==> src/rtl/m_ir_encoder_if.sv <==
// Port bundle for m_ir_encoder: instruction-field input handshake, instruction-memory
// write port and status outputs.
interface m_ir_encoder_if #(
    parameter int unsigned ADDR_W = 8
);
    logic              w_in_valid;
    logic              w_in_ready;
    logic [1:0]        w_fmt;
    logic [5:0]        w_op;
    logic [4:0]        w_rs;
    logic [4:0]        w_rt;
    logic [4:0]        w_rd;
    logic [4:0]        w_shamt;
    logic [5:0]        w_funct;
    logic [15:0]       w_imm;
    logic [25:0]       w_target;
    logic              w_in_last;
    logic              w_mem_we;
    logic [ADDR_W-1:0] w_mem_addr;
    logic [31:0]       w_mem_wdata;
    logic              w_mem_ready;
    logic              w_err;
    logic              w_done;
    logic [ADDR_W:0]   w_count;

    // Encoder side.
    modport slave (
        input  w_in_valid, w_fmt, w_op, w_rs, w_rt, w_rd, w_shamt, w_funct, w_imm,
               w_target, w_in_last, w_mem_ready,
        output w_in_ready, w_mem_we, w_mem_addr, w_mem_wdata, w_err, w_done, w_count
    );

    // Field source / memory side.
    modport master (
        output w_in_valid, w_fmt, w_op, w_rs, w_rt, w_rd, w_shamt, w_funct, w_imm,
               w_target, w_in_last, w_mem_ready,
        input  w_in_ready, w_mem_we, w_mem_addr, w_mem_wdata, w_err, w_done, w_count
    );
endinterface

==> src/rtl/m_ir_encoder.sv <==
// MIPS instruction encoder: packs R/I/J field sets into 32-bit words, buffers them in a
// small FIFO and writes them to sequential instruction-memory addresses.
module m_ir_encoder #(
    parameter int unsigned DEPTH     = 4,
    parameter int unsigned ADDR_W    = 8,
    parameter int unsigned BASE_ADDR = 0
) (
    input  logic          w_clk,
    input  logic          w_rst,
    m_ir_encoder_if.slave bus
);
    localparam int unsigned       PtrW     = $clog2(DEPTH);
    localparam int unsigned       CntW     = PtrW + 1;
    localparam logic [ADDR_W-1:0] BaseAddr = ADDR_W'(BASE_ADDR);
    localparam logic [ADDR_W:0]   CountMax = '1;

    typedef enum logic [1:0] {StIdle, StRun, StDrain, StDone} state_e;

    state_e            state_q, state_d;
    logic [31:0]       fifo_q [DEPTH];
    logic [PtrW-1:0]   wr_ptr_q, rd_ptr_q;
    logic [CntW-1:0]   occ_q, occ_d;
    logic [ADDR_W-1:0] addr_q;
    logic [ADDR_W:0]   count_q;
    logic              err_q;

    logic        open_st;
    logic        in_ready;
    logic        accept;
    logic        reserved;
    logic        push;
    logic        pop;
    logic        fifo_empty;
    logic [31:0] word;

    always_comb begin
        word = '0;
        case (bus.w_fmt)
            2'b00:   word = {bus.w_op, bus.w_rs, bus.w_rt, bus.w_rd, bus.w_shamt, bus.w_funct};
            2'b01:   word = {bus.w_op, bus.w_rs, bus.w_rt, bus.w_imm};
            2'b10:   word = {bus.w_op, bus.w_target};
            default: word = '0;
        endcase
    end

    assign open_st    = (state_q == StIdle) || (state_q == StRun);
    // Gate with reset so the source sees no ready while reset is held.
    assign in_ready   = open_st && (occ_q < CntW'(DEPTH)) && !w_rst;
    assign accept     = bus.w_in_valid && in_ready;
    assign reserved   = (bus.w_fmt == 2'b11);
    assign push       = accept && !reserved;
    assign fifo_empty = (occ_q == '0);
    assign pop        = !fifo_empty && bus.w_mem_ready;

    always_comb begin
        occ_d = occ_q;
        case ({push, pop})
            2'b10:   occ_d = occ_q + CntW'(1);
            2'b01:   occ_d = occ_q - CntW'(1);
            default: occ_d = occ_q;
        endcase
    end

    always_comb begin
        state_d = state_q;
        case (state_q)
            StIdle: begin
                if (accept) state_d = bus.w_in_last ? StDrain : StRun;
            end
            StRun: begin
                if (accept && bus.w_in_last) state_d = StDrain;
            end
            StDrain: begin
                if (fifo_empty || (occ_q == CntW'(1) && pop)) state_d = StDone;
            end
            StDone:  state_d = StDone;
            default: state_d = StIdle;
        endcase
    end

    always_ff @(posedge w_clk or posedge w_rst) begin
        if (w_rst) begin
            state_q  <= StIdle;
            wr_ptr_q <= '0;
            rd_ptr_q <= '0;
            occ_q    <= '0;
            addr_q   <= BaseAddr;
            count_q  <= '0;
            err_q    <= 1'b0;
        end else begin
            state_q <= state_d;
            occ_q   <= occ_d;
            if (push) wr_ptr_q <= wr_ptr_q + PtrW'(1);
            if (accept && reserved) err_q <= 1'b1;
            if (pop) begin
                rd_ptr_q <= rd_ptr_q + PtrW'(1);
                // Address wraps to zero, not back to the base address.
                addr_q   <= addr_q + ADDR_W'(1);
                if (count_q != CountMax) count_q <= count_q + (ADDR_W + 1)'(1);
            end
        end
    end

    // Storage needs no reset: the occupancy count decides what is visible.
    always_ff @(posedge w_clk) begin
        if (push) fifo_q[wr_ptr_q] <= word;
    end

    assign bus.w_in_ready  = in_ready;
    assign bus.w_mem_we    = !fifo_empty;
    assign bus.w_mem_wdata = fifo_empty ? 32'h0 : fifo_q[rd_ptr_q];
    assign bus.w_mem_addr  = addr_q;
    assign bus.w_err       = err_q;
    assign bus.w_done      = (state_q == StDone);
    assign bus.w_count     = count_q;
endmodule

==> src/flat_wrapper.sv <==
// flat-port wrapper written by rule: the top's interface ports become plain ports
module m_ir_encoder_flat 
#(
    parameter int unsigned DEPTH     = 4,
    parameter int unsigned ADDR_W    = 8,
    parameter int unsigned BASE_ADDR = 0
)
  (w_clk, w_rst, bus_w_in_valid, bus_w_fmt, bus_w_op, bus_w_rs, bus_w_rt, bus_w_rd, bus_w_shamt, bus_w_funct, bus_w_imm, bus_w_target, bus_w_in_last, bus_w_mem_ready, bus_w_in_ready, bus_w_mem_we, bus_w_mem_addr, bus_w_mem_wdata, bus_w_err, bus_w_done, bus_w_count);
  m_ir_encoder_if #(.ADDR_W(ADDR_W)) bus_i ();
  input  logic w_clk;
  input  logic w_rst;
  input wire logic [$bits(bus_i.w_in_valid)-1:0] bus_w_in_valid;
  input wire logic [$bits(bus_i.w_fmt)-1:0] bus_w_fmt;
  input wire logic [$bits(bus_i.w_op)-1:0] bus_w_op;
  input wire logic [$bits(bus_i.w_rs)-1:0] bus_w_rs;
  input wire logic [$bits(bus_i.w_rt)-1:0] bus_w_rt;
  input wire logic [$bits(bus_i.w_rd)-1:0] bus_w_rd;
  input wire logic [$bits(bus_i.w_shamt)-1:0] bus_w_shamt;
  input wire logic [$bits(bus_i.w_funct)-1:0] bus_w_funct;
  input wire logic [$bits(bus_i.w_imm)-1:0] bus_w_imm;
  input wire logic [$bits(bus_i.w_target)-1:0] bus_w_target;
  input wire logic [$bits(bus_i.w_in_last)-1:0] bus_w_in_last;
  input wire logic [$bits(bus_i.w_mem_ready)-1:0] bus_w_mem_ready;
  output wire logic [$bits(bus_i.w_in_ready)-1:0] bus_w_in_ready;
  output wire logic [$bits(bus_i.w_mem_we)-1:0] bus_w_mem_we;
  output wire logic [$bits(bus_i.w_mem_addr)-1:0] bus_w_mem_addr;
  output wire logic [$bits(bus_i.w_mem_wdata)-1:0] bus_w_mem_wdata;
  output wire logic [$bits(bus_i.w_err)-1:0] bus_w_err;
  output wire logic [$bits(bus_i.w_done)-1:0] bus_w_done;
  output wire logic [$bits(bus_i.w_count)-1:0] bus_w_count;
  assign bus_i.w_in_valid = bus_w_in_valid;
  assign bus_i.w_fmt = bus_w_fmt;
  assign bus_i.w_op = bus_w_op;
  assign bus_i.w_rs = bus_w_rs;
  assign bus_i.w_rt = bus_w_rt;
  assign bus_i.w_rd = bus_w_rd;
  assign bus_i.w_shamt = bus_w_shamt;
  assign bus_i.w_funct = bus_w_funct;
  assign bus_i.w_imm = bus_w_imm;
  assign bus_i.w_target = bus_w_target;
  assign bus_i.w_in_last = bus_w_in_last;
  assign bus_i.w_mem_ready = bus_w_mem_ready;
  assign bus_w_in_ready = bus_i.w_in_ready;
  assign bus_w_mem_we = bus_i.w_mem_we;
  assign bus_w_mem_addr = bus_i.w_mem_addr;
  assign bus_w_mem_wdata = bus_i.w_mem_wdata;
  assign bus_w_err = bus_i.w_err;
  assign bus_w_done = bus_i.w_done;
  assign bus_w_count = bus_i.w_count;
  m_ir_encoder #(.DEPTH(DEPTH), .ADDR_W(ADDR_W), .BASE_ADDR(BASE_ADDR)) u_core (.w_clk(w_clk), .w_rst(w_rst), .bus(bus_i));
endmodule
==> config.mk <==
export PLATFORM = asap7
export DESIGN_NAME = m_ir_encoder_flat
export DESIGN_NICKNAME = d
export VERILOG_FILES = /design/src/rtl/m_ir_encoder_if.sv /design/src/rtl/m_ir_encoder.sv /design/src/flat_wrapper.sv
export SDC_FILE = /design/constraint.sdc
export NUM_CORES = 1
export LEC_CHECK = 0
export ABC_CLOCK_PERIOD_IN_PS = 290
export BUFFER_PORTS_ARGS = -buffer_cell BUFx2_ASAP7_75t_R
export CORE_ASPECT_RATIO = 1.75
export CORE_MARGIN = 1
export CORE_UTILIZATION = 43
export CORNER = TC
export DETAILED_ROUTE_END_ITERATION = 8
export PLACE_DENSITY = 0.63
export SLEW_MARGIN = 10
export SYNTH_ARGS = -nofsm -noshare
export SYNTH_HDL_FRONTEND = slang
export SYNTH_SLANG_ARGS = --single-unit
==> constraint.sdc <==
# times in ps, capacitances in fF
create_clock -name w_clk -period 290 [get_ports w_clk]
set_clock_uncertainty 5 [all_clocks]
set_input_delay 0 -clock w_clk [delete_from_list [all_inputs] [get_ports w_clk]]
set_output_delay 0 -clock w_clk [all_outputs]
set_load 5 [all_outputs]
==> results of run 1 <==
-- what timing repair did --
action,CTS,global route
setup buffers,7,2
cloned,11,1
resized for setup,118,16
hold endpoints to repair,168,1
setup endpoints to repair,33,34
pin swaps,12,6
hold buffers,250,1
-- layout by cell type, fill, tap and decap left out, drive strengths merged, types with 27 or more instances in the layout --
cell	n
BUF	476
OA21	140
DFFHQN	128
INV	123
AO21	76
NAND2	75
OA211	65
AOI21	60
AOI22	27
DFFASRHQN	27
TIEHI	27
-- stage by stage --
| step | TNS, ps | instance area (um2) | utilization (%) | cells | power, mW |
|---|---|---|---|---|---|
| 2_1_floorplan | 0 | 123 | - | 970 | 2.95 |
| 3_3_place_gp | 0 | 136 | 48.4 | 1231 | 3.32 |
| 3_5_place_dp | 0 | 136 | 48.4 | 1231 | 3.33 |
| 4_1_cts | -490 | 168 | 59.9 | 1530 | 4.62 |
| 5_1_grt | -778 | 169 | 60.3 | 1534 | 4.79 |
| 6_report | -545 | 169 | 60.3 | 1534 | 4.65 |
-- cell type report --
cell class | count | area, um2
repair buffers | 447 | 39.6
tie cells | 27 | 1.18
well taps | 164 | 4.78
multi-input cells | 589 | 63.3
clock buffers | 29 | 7.48
flip-flops and latches | 155 | 47.6
inverters | 121 | 5.38
clock inverters | 2 | 0.146
fillers | 1513 | 112
-- flip-flops by register name (all words and copies together), names as in the netlist --
name	cells
u_core.occ_q	3
u_core.bus.w_err	1
u_core.bus.w_mem_addr	8
u_core.bus.w_count	9
u_core.wr_ptr_q	2
u_core.rd_ptr_q	2
u_core.state_q	2
u_core.fifo_q	128
-- kinds of logic (layout without fill, tap and decap cells) --
kind of cell | count (synthesis) | after routing | share of synthesized area (%)
compound gates | 410 | 410 | 36.6
xor+xnor | 18 | 18 | 2.36
buf+inv | 199 | 599 | 9.56
flops | 155 | 155 | 38.9
other cells | 1 | 27 | 0.0358
simple gates | 161 | 161 | 12.5
-- per-layer routing --
metal | routed length [um] | global-route usage (%)
M7 | 0 | 0
M5 | 80 | 2.64
M6 | 0 | 0
M4 | 281 | 3.06
M2 | 1110 | 22.8
M3 | 1820 | 25.9
-- power breakdown --
part | switching, mW | total (mW) | internal (mW)
registers | 0.184 | 1.32 | 1.14
clock network | 0.274 | 0.812 | 0.538
logic | 1.17 | 2.51 | 1.35
-- how the worst min path moves through the flow --
stage                                 to  slack (ps)  cells past startpoint
floorplan           u_core.fifo_q[3][16]           4                      2
global placement        u_core.bus.w_err          17                      2
detailed placement      u_core.bus.w_err          18                      2
CTS                 u_core.fifo_q[0][13]       0.006                      5
global route        u_core.fifo_q[0][13]         0.3                      5
finish               u_core.fifo_q[1][4]           2                      5
-- worst max-delay path, delay by kind of cell (launching register included) --
| family | cells | cell delay (ps) |
|---|---|---|
| buf+inv | 4 | 91 |
| compound gates | 2 | 61 |
| flops | 1 | 58 |
| simple gates | 1 | 8 |
==> results.yml, run 1 <==
status:
  run_status: "complete, but fails checks"
  violations: "negative setup slack"
final_layout:
  area_growth_syn_to_layout_pct: 38.7
  fin_nets: 1439
  n_antenna_cell: 0
  drive_gt1_share_pct: 54.7
timing:
  slew_headroom_pct: 64.7
  max_freq_mhz: 3230
  tightest_slew_ps: 113
  holdWs_ps: 2.32
  min_period_ps: 310
  finalSetupViolCount: 32
  slew_violations: 0
  post-route-period-util_pct: 107
  final_hold_viol_count: 0
  fin_ws_ps: -19.7
  rsz0062_at_grt: "yes"
global_route:
  grt_use_total_pct: 11.3
  grt_max_degree: 65
  grt-ovfl-total: 0
  grt_pass1_wl_um: 5000
  grt_pass1_vias: 9812
logic_synthesis:
  synthFlopType: "DFFHQNx1"
  asyncSetResetFlopFracSynth_pct: 17.4
  synth-seq-cells: 155
  yosysSeqAreaShare_pct: 38.9
  synth_cell_types: 34
  yosys-top-cells-count: "OA21x2, DFFHQNx1, INVx1"
  synth.cell_area_um2: 122
  synth_area_leader_cell: "DFFHQNx1"
  syn-mean-instance-area_um2: 0.129
  yosysWarnings: 1
  synth_cells: 944
  synth.top_cells.by_area: "DFFHQNx1, OA21x2, DFFASRHQNx1"
  yosysMostFrequentCell: "OA21x2"
  netlist.area_leader.share_pct: 30.5
drt:
  ant_nets: 0
  drtIter0Drc: 210
  wl_um: 3290
  wire_per_inst_um: 2.14
  first_pass_iters: 4
  via_count: 10300
  via_per_inst: 6.72
  post-route-drc-count: 0
floorplanning:
  core_area_um2: 281
  die_h_um: 24.3
  start_util_pct: 43.5
  num_rows: 82
  ios: 134
  die_w_um: 14.7
  dieArea_um2: 358
worst_setup_path:
  crit_chain: "BUFx6f -> BUFx12f -> BUFx16f -> NAND2x1 -> OA211x2 -> OA21x2 -> BUFx6f"
  cp-end-kind: "output pin"
  cp-endpoint: "bus_w_mem_wdata[27]"
  crit_path_start_kind: "register"
  crit_path_start: "u_core.rd_ptr_q[0]"
  crit_fanout: 6
  critPathKind: "reg2out"
  r2r_cells: 7
  cp_slowest_cell: "DFFASRHQNx1"
  arrival_ps: 305
  timing.rr.start: "u_core.occ_q[2]"
  path_common_cell: "BUFx6f"
  worstPathRequired_ps: 285
  rr_endpoint: "u_core.fifo_q[1][28]"
  max_stage_delay_ps: 58
  ff2ff_setup_slack_ps: 7
clock_network:
  clockBufferDepth: 2
  cts_tree: "done"
  h-tree-depth: 4
  cts_made_buffers: 17
  path_clk_slew_ps: 13
  clkLatencyLatePin_ps: 82
  cts_num_sinks: 155
  cts_root_buf: "BUFx8"
placement:
  place_congestion: 0.537
  dp_slack_ps: 19.0
  dp_hpwl_um: 1930
  io_buffers: 133
min_path:
  min_from: "bus_w_target[4]"
  hp-class: "in2reg"
flow_run:
  cap_violations: 0
power:
  p_per_area_mw_per_mm2: 27400
  peakVddDrop_mv: 9.52
  p_leak_nw: 154
Note: power is estimated with default switching activity, not from simulation.
==> run 2: changes to the inputs <==
Settings changed: ABC_AREA from default to 1.
==> results.yml, run 2 <==
drt:
  via_count: 9414
  drtIter0Drc: 82
  wire_per_inst_um: 1.94
  post-route-drc-count: 0
  wl_m3_um: 1550
  first_pass_iters: 4
  wl_m2_um: 1020
  wl_um: 2850
  via_per_inst: 6.41
  wl_m4_um: 221
  ant_nets: 0
final_layout:
  area_growth_syn_to_layout_pct: 27.3
  final_cell_mix: "BUFx2, AOI21x1, NOR2x1"
  fill_cells: 1570
  fin_area_um2: 166
  fin_nets: 1369
  stdcell_count: 1469
  top_register: "u_core.fifo_q"
  n_antenna_cell: 0
  layout_commonest_cell: "BUFx2"
  drive_gt1_share_pct: 31.6
  largest_register_ffs: 128
clock_network:
  cts_root_buf: "BUFx8"
  cts_tree: "done"
  clockBufferDepth: 2
  path_clk_slew_ps: 13
  cts_num_sinks: 155
  clkLatencyLatePin_ps: 80
  h-tree-depth: 4
  cts_made_buffers: 17
logic_synthesis:
  yosysWarnings: 1
  synthFlopType: "DFFHQNx1"
  synth_cells: 1001
  synth_xor_area_share_pct: 1.97
  synth_area_leader_cell: "DFFHQNx1"
  synth_comb_area_leader: "simple AND/OR/NAND/NOR gates"
  yosysSeqAreaShare_pct: 36.5
  synth.cell_area_um2: 130
  yosys.area_share.adder_pct: 0
  yosys-top-cells-count: "AOI21x1, NOR2x1, AO21x1"
  yosysMostFrequentCell: "AOI21x1"
  synth-seq-cells: 155
  syn-mean-instance-area_um2: 0.130
  synth_cell_types: 33
  synth.top_cells.by_area: "DFFHQNx1, AOI21x1, NOR2x1"
  synth_compound_area_share_pct: 26.2
  netlist.area_leader.share_pct: 28.7
  yosys.area_share.simple_pct: 26.6
  asyncSetResetFlopFracSynth_pct: 17.4
worst_setup_path:
  timing.rr.start: "u_core.occ_q[2]"
  max_stage_delay_ps: 58
  arrival_ps: 297
  rr_endpoint: "u_core.fifo_q[0][24]"
  crit_chain: "BUFx6f -> INVx11 -> BUFx12f -> AO21x1 -> AO21x1 -> AOI21x1 -> BUFx3"
  cp.buffers_inverters: 4
  crit_fanout: 8
  worstPathRequired_ps: 285
  cp_slowest_cell: "DFFASRHQNx1"
  cp-end-kind: "output pin"
  crit_path_start_kind: "register"
  path_common_cell: "AO21x1"
  r2r_cells: 9
  critPathKind: "reg2out"
  path_delay_family: "buffers and inverters"
  ff2ff_setup_slack_ps: 2
placement:
  io_buffers: 133
  place_area_um2: 145
  place_congestion: 0.539
  dp_hpwl_um: 1830
  dp.cells: 1299
  dp_slack_ps: 16.3
min_path:
  min_from: "bus_w_imm[6]"
  hp-class: "in2reg"
  whs_endpoint: "u_core.fifo_q[0][6]"
  whs_path_depth: 5
status:
  violations: "negative setup slack"
  run_status: "complete, but fails checks"
global_route:
  grt-ovfl-total: 0
  grt_pass1_wl_um: 4510
  grt_max_degree: 43
  grt_pass1_vias: 9268
  grt_use_total_pct: 9.31
power:
  p_leak_nw: 142
  p_per_area_mw_per_mm2: 25300
  peakVddDrop_mv: 11.4
floorplanning:
  dieArea_um2: 379
  die_h_um: 25.0
  start_util_pct: 43.8
  die_w_um: 15.2
  ios: 134
  core_area_um2: 298
  num_rows: 84
timing:
  max_freq_mhz: 3310
  post-route-period-util_pct: 104
  slew_headroom_pct: 57.4
  finalSetupViolCount: 33
  fin_ws_ps: -11.7
  tightest_slew_ps: 136
  rsz0062_at_grt: "yes"
  final_hold_viol_count: 0
  slew_violations: 0
  min_period_ps: 302
flow_run:
  cap_violations: 0
## run 2: cells by family after synthesis
family                 Yosys count
other                            1
XOR/XNOR                        16
flip-flops                     155
AO/OA/AOI/OAI                  325
AND/OR/NAND/NOR                325
buffers and inverters          179
## run 2: worst max path at each step
| stage | startpoint | to | cells after the start |
|---|---|---|---|
| floorplan | u_core.occ_q[2] | u_core.fifo_q[0][24] | 7 |
| global placement | u_core.occ_q[2] | u_core.fifo_q[0][15] | 7 |
| detailed placement | u_core.occ_q[2] | u_core.fifo_q[0][2] | 7 |
| CTS | u_core.rd_ptr_q[1] | bus_w_mem_wdata[14] | 6 |
| global route | u_core.rd_ptr_q[1] | bus_w_mem_wdata[0] | 7 |
| finish | u_core.rd_ptr_q[1] | bus_w_mem_wdata[0] | 7 |
## run 2: worst register-to-register path, stage delays in order, from the launching register on
cell and delay [ps]:
DFFASRHQNx1 64, BUFx3 28, AND3x4 26, NAND2x2 14, NOR2x2 18, NAND2x2 36, BUFx12f 34, NOR2x2 15
BUFx2 21, AOI21x1 11
## run 2: metal layers
| layer | vias up | GRT usage [%] | share of wire, % |
|---|---|---|---|
| M3 | 356 | 20.9 | 54 |
| M2 | 5153 | 18.7 | 36 |
| M5 | 0 | 2.16 | 1.7 |
| M6 | 0 | 0 | 0 |
| M1 | 3858 | - | - |
| M4 | 47 | 3.07 | 7.8 |
| M7 | - | 0 | 0 |
## run 2: area by class of cell
type	instances	area (um2)	share of cell area (%)
flip-flops and latches	155	47.6	28.7
clock buffers	26	7.30	4.41
repair inverters	1	0.0875	0.0528
multi-input cells	666	71.5	43.2
well taps	168	4.90	2.96
tie cells	27	1.18	0.712
clock inverters	6	0.467	0.281
inverters	102	4.75	2.87
repair buffers	318	28.0	16.9
## run 2: timing repair
action,4_1_cts,5_1_grt
gates resized for setup,68,14
endpoints found under the setup margin,33,38
hold buffers,120,0
setup buffers,5,6
pin swaps,9,3
gates cloned,5,2
endpoints found under the hold margin,177,0
## run 2: where the power goes
group / total [mW] / switching [mW] / internal, mW
logic: 2.15 / 1.24 / 0.903
registers: 1.23 / 0.160 / 1.07
clock network: 0.822 / 0.283 / 0.539
## run 2: metrics by stage
step,hold slack [ps],util [%],power (mW),setup TNS [ps]
2_1_floorplan,2.64,-,2.82,0
3_3_place_gp,1.56,48.6,3.20,0
3_5_place_dp,0.698,48.6,3.21,0
4_1_cts,0.220,55.1,4.23,-346
5_1_grt,2.24,55.7,4.34,-602
6_report,2.11,55.7,4.19,-213
==> run 3: changes to the inputs <==
Settings changed: BUFFER_PORTS_ARGS -buffer_cell BUFx2_ASAP7_75t_R to default, DONT_BUFFER_PORTS from default to 1, PLACE_DENSITY 0.63 to 0.59.
==> results.yml, run 3 (same netlist as run 2, synthesis figures left out) <==
status:
  run_status: "complete, but fails checks"
  violations: "negative setup slack"
worst_setup_path:
  worstPathRequired_ps: 285
  crit_path_start_kind: "register"
  arrival_ps: 289
  path_delay_family: "buffers and inverters"
  cp.buffers_inverters: 3
  max_stage_delay_ps: 61
  cp_slowest_cell: "DFFASRHQNx1"
  critPathKind: "reg2out"
  crit_fanout: 8
  cp-end-kind: "output pin"
  path_common_cell: "AO21x1"
  crit_chain: "BUFx3 -> BUFx16f -> AO21x1 -> AO21x1 -> AOI21x1 -> BUFx6f"
timing:
  holdWs_ps: 3.54
  max_freq_mhz: 3400
  tightest_slew_ps: 91.1
  rsz0062_at_grt: "yes"
  final_hold_viol_count: 0
  finalSetupViolCount: 1
  post-route-period-util_pct: 101
  fin_ws_ps: -3.88
  min_period_ps: 294
  fin_setup_tns_ps: -3.88
  slew_violations: 0
  slew_headroom_pct: 71.5
drt:
  wl_um: 3200
  ant_nets: 0
  wire_per_inst_um: 2.21
  drtIter0Drc: 140
  via_count: 9683
  post-route-drc-count: 0
  first_pass_iters: 5
  via_per_inst: 6.69
final_layout:
  area_growth_syn_to_layout_pct: 26.0
  top_register: "u_core.fifo_q"
  layout_commonest_cell: "BUFx2"
  largest_register_ffs: 128
  drive_gt1_share_pct: 30.4
  stdcell_count: 1447
  final_cell_mix: "BUFx2, AOI21x1, NOR2x1"
  n_antenna_cell: 0
  fin_nets: 1348
  fill_cells: 1570
power:
  p_leak_nw: 142
  p_clk_share_pct: 20.1
  p_sw_share_pct: 41.3
  peakVddDrop_mv: 7.53
  power_frac_comb_pct: 49.7
  p_per_area_mw_per_mm2: 24700
  power.internal_mw: 2.38
  power_frac_seq_pct: 30.2
  p_sw_mw: 1.68
min_path:
  hp-class: "in2reg"
global_route:
  grt_use_total_pct: 10.2
  grt_pass1_vias: 9178
  grt-ovfl-total: 0
  grt_pass1_wl_um: 4790
  grt_max_degree: 54
placement:
  io_buffers: 0
  dp_slack_ps: 13.9
  place_congestion: 0.547
  dp.cells: 1168
  dp_hpwl_um: 1970
clock_network:
  cts_num_sinks: 155
  cts_root_buf: "BUFx8"
  clockBufferDepth: 2
  path_clk_slew_ps: 12
  h-tree-depth: 4
  cts_tree: "done"
  clkLatencyLatePin_ps: 79
  cts_made_buffers: 17
floorplanning:
  ios: 134
  dieArea_um2: 379
  core_area_um2: 298
  die_h_um: 25.0
  num_rows: 84
  start_util_pct: 43.8
  die_w_um: 15.2
flow_run:
  cap_violations: 0
run 3: cell types whose count changed in the layout (fill, tap and decap cells not counted), sizes merged:
cell,previous run,this run
INV,109,104
BUF,344,327
run 3: through the flow:
step | total power, mW | area (um2) | utilization, %
finish | 4.06 | 164 | 55.1
global placement | 3.05 | 136 | 45.5
detailed placement | 3.06 | 136 | 45.5
global route | 4.19 | 164 | 55.1
floorplan | 2.82 | 131 | -
CTS | 4.06 | 161 | 54.2
run 3: layout make-up:
| class | count | area [um2] | area share, % |
|---|---|---|---|
| well taps | 168 | 4.90 | 2.99 |
| repair buffers | 298 | 26.6 | 16.2 |
| clock buffers | 29 | 7.48 | 4.56 |
| clock inverters | 2 | 0.146 | 0.0889 |
| inverters | 102 | 4.74 | 2.89 |
| tie cells | 27 | 1.18 | 0.720 |
| multi-input cells | 666 | 71.5 | 43.6 |
| flip-flops and latches | 155 | 47.6 | 29.0 |
run 3: what timing repair did:
| action | 4_1_cts | 5_1_grt |
|---|---|---|
| gates cloned | 6 | 6 |
| pin swaps | 18 | 33 |
| gates resized for setup | 29 | 18 |
| hold buffers | 213 | 1 |
| setup endpoints to repair | 33 | 55 |
| endpoints found under the hold margin | 181 | 1 |
| setup buffers | 10 | 13 |
run 3: power by group through the flow:
stage | clock network [mW] | registers, mW | logic [mW]
6_report | 0.814 | 1.23 | 2.02
5_1_grt | 0.840 | 1.24 | 2.11
4_1_cts | 0.822 | 1.23 | 2.01
3_5_place_dp | 0 | 1.25 | 1.81
3_3_place_gp | 0 | 1.25 | 1.80
2_1_floorplan | 0 | 1.23 | 1.59
run 3: path summary, 6_finish.rpt:
| check | startpoint | end | slack, ps | depth (start not counted) |
|---|---|---|---|---|
| min | bus_w_target[23] | u_core.fifo_q[3][23] | 4 | 6 |
| max in group asynchronous | w_rst | u_core.rd_ptr_q[0] | 202 | 8 |
| max | u_core.rd_ptr_q[1] | bus_w_mem_wdata[9] | -4 | 6 |
| min in group asynchronous | w_rst | u_core.state_q[0] | 21 | 8 |
| min reg2reg | u_core.fifo_q[2][6] | u_core.fifo_q[2][6] | 47 | 1 |
| max reg2reg | u_core.occ_q[2] | u_core.fifo_q[0][31] | 2 | 9 |
run 3: worst reg2reg max path, stage by stage (launching register included):
cell and delay (ps):
DFFASRHQNx1 63, BUFx3 28, AND3x4 30, NAND2x2 15
NOR2x2 19, NAND2x2 36, BUFx12f 32, NOR2x2 13
BUFx2 21, AOI21x1 11
run 3: routing by layer:
layer  vias to the layer above  routed length (um)  track usage (%)  part of all wire (%)
M1                        3814                   -                -                     -
M2                        5326                1120             19.3                    35
M3                         468                1730             23.3                    54
M4                          75                 261             3.61                   8.2
M5                           0                  85             2.80                   2.7
M6                           0                   0                0                     0
M7                           -                   0                0                     0
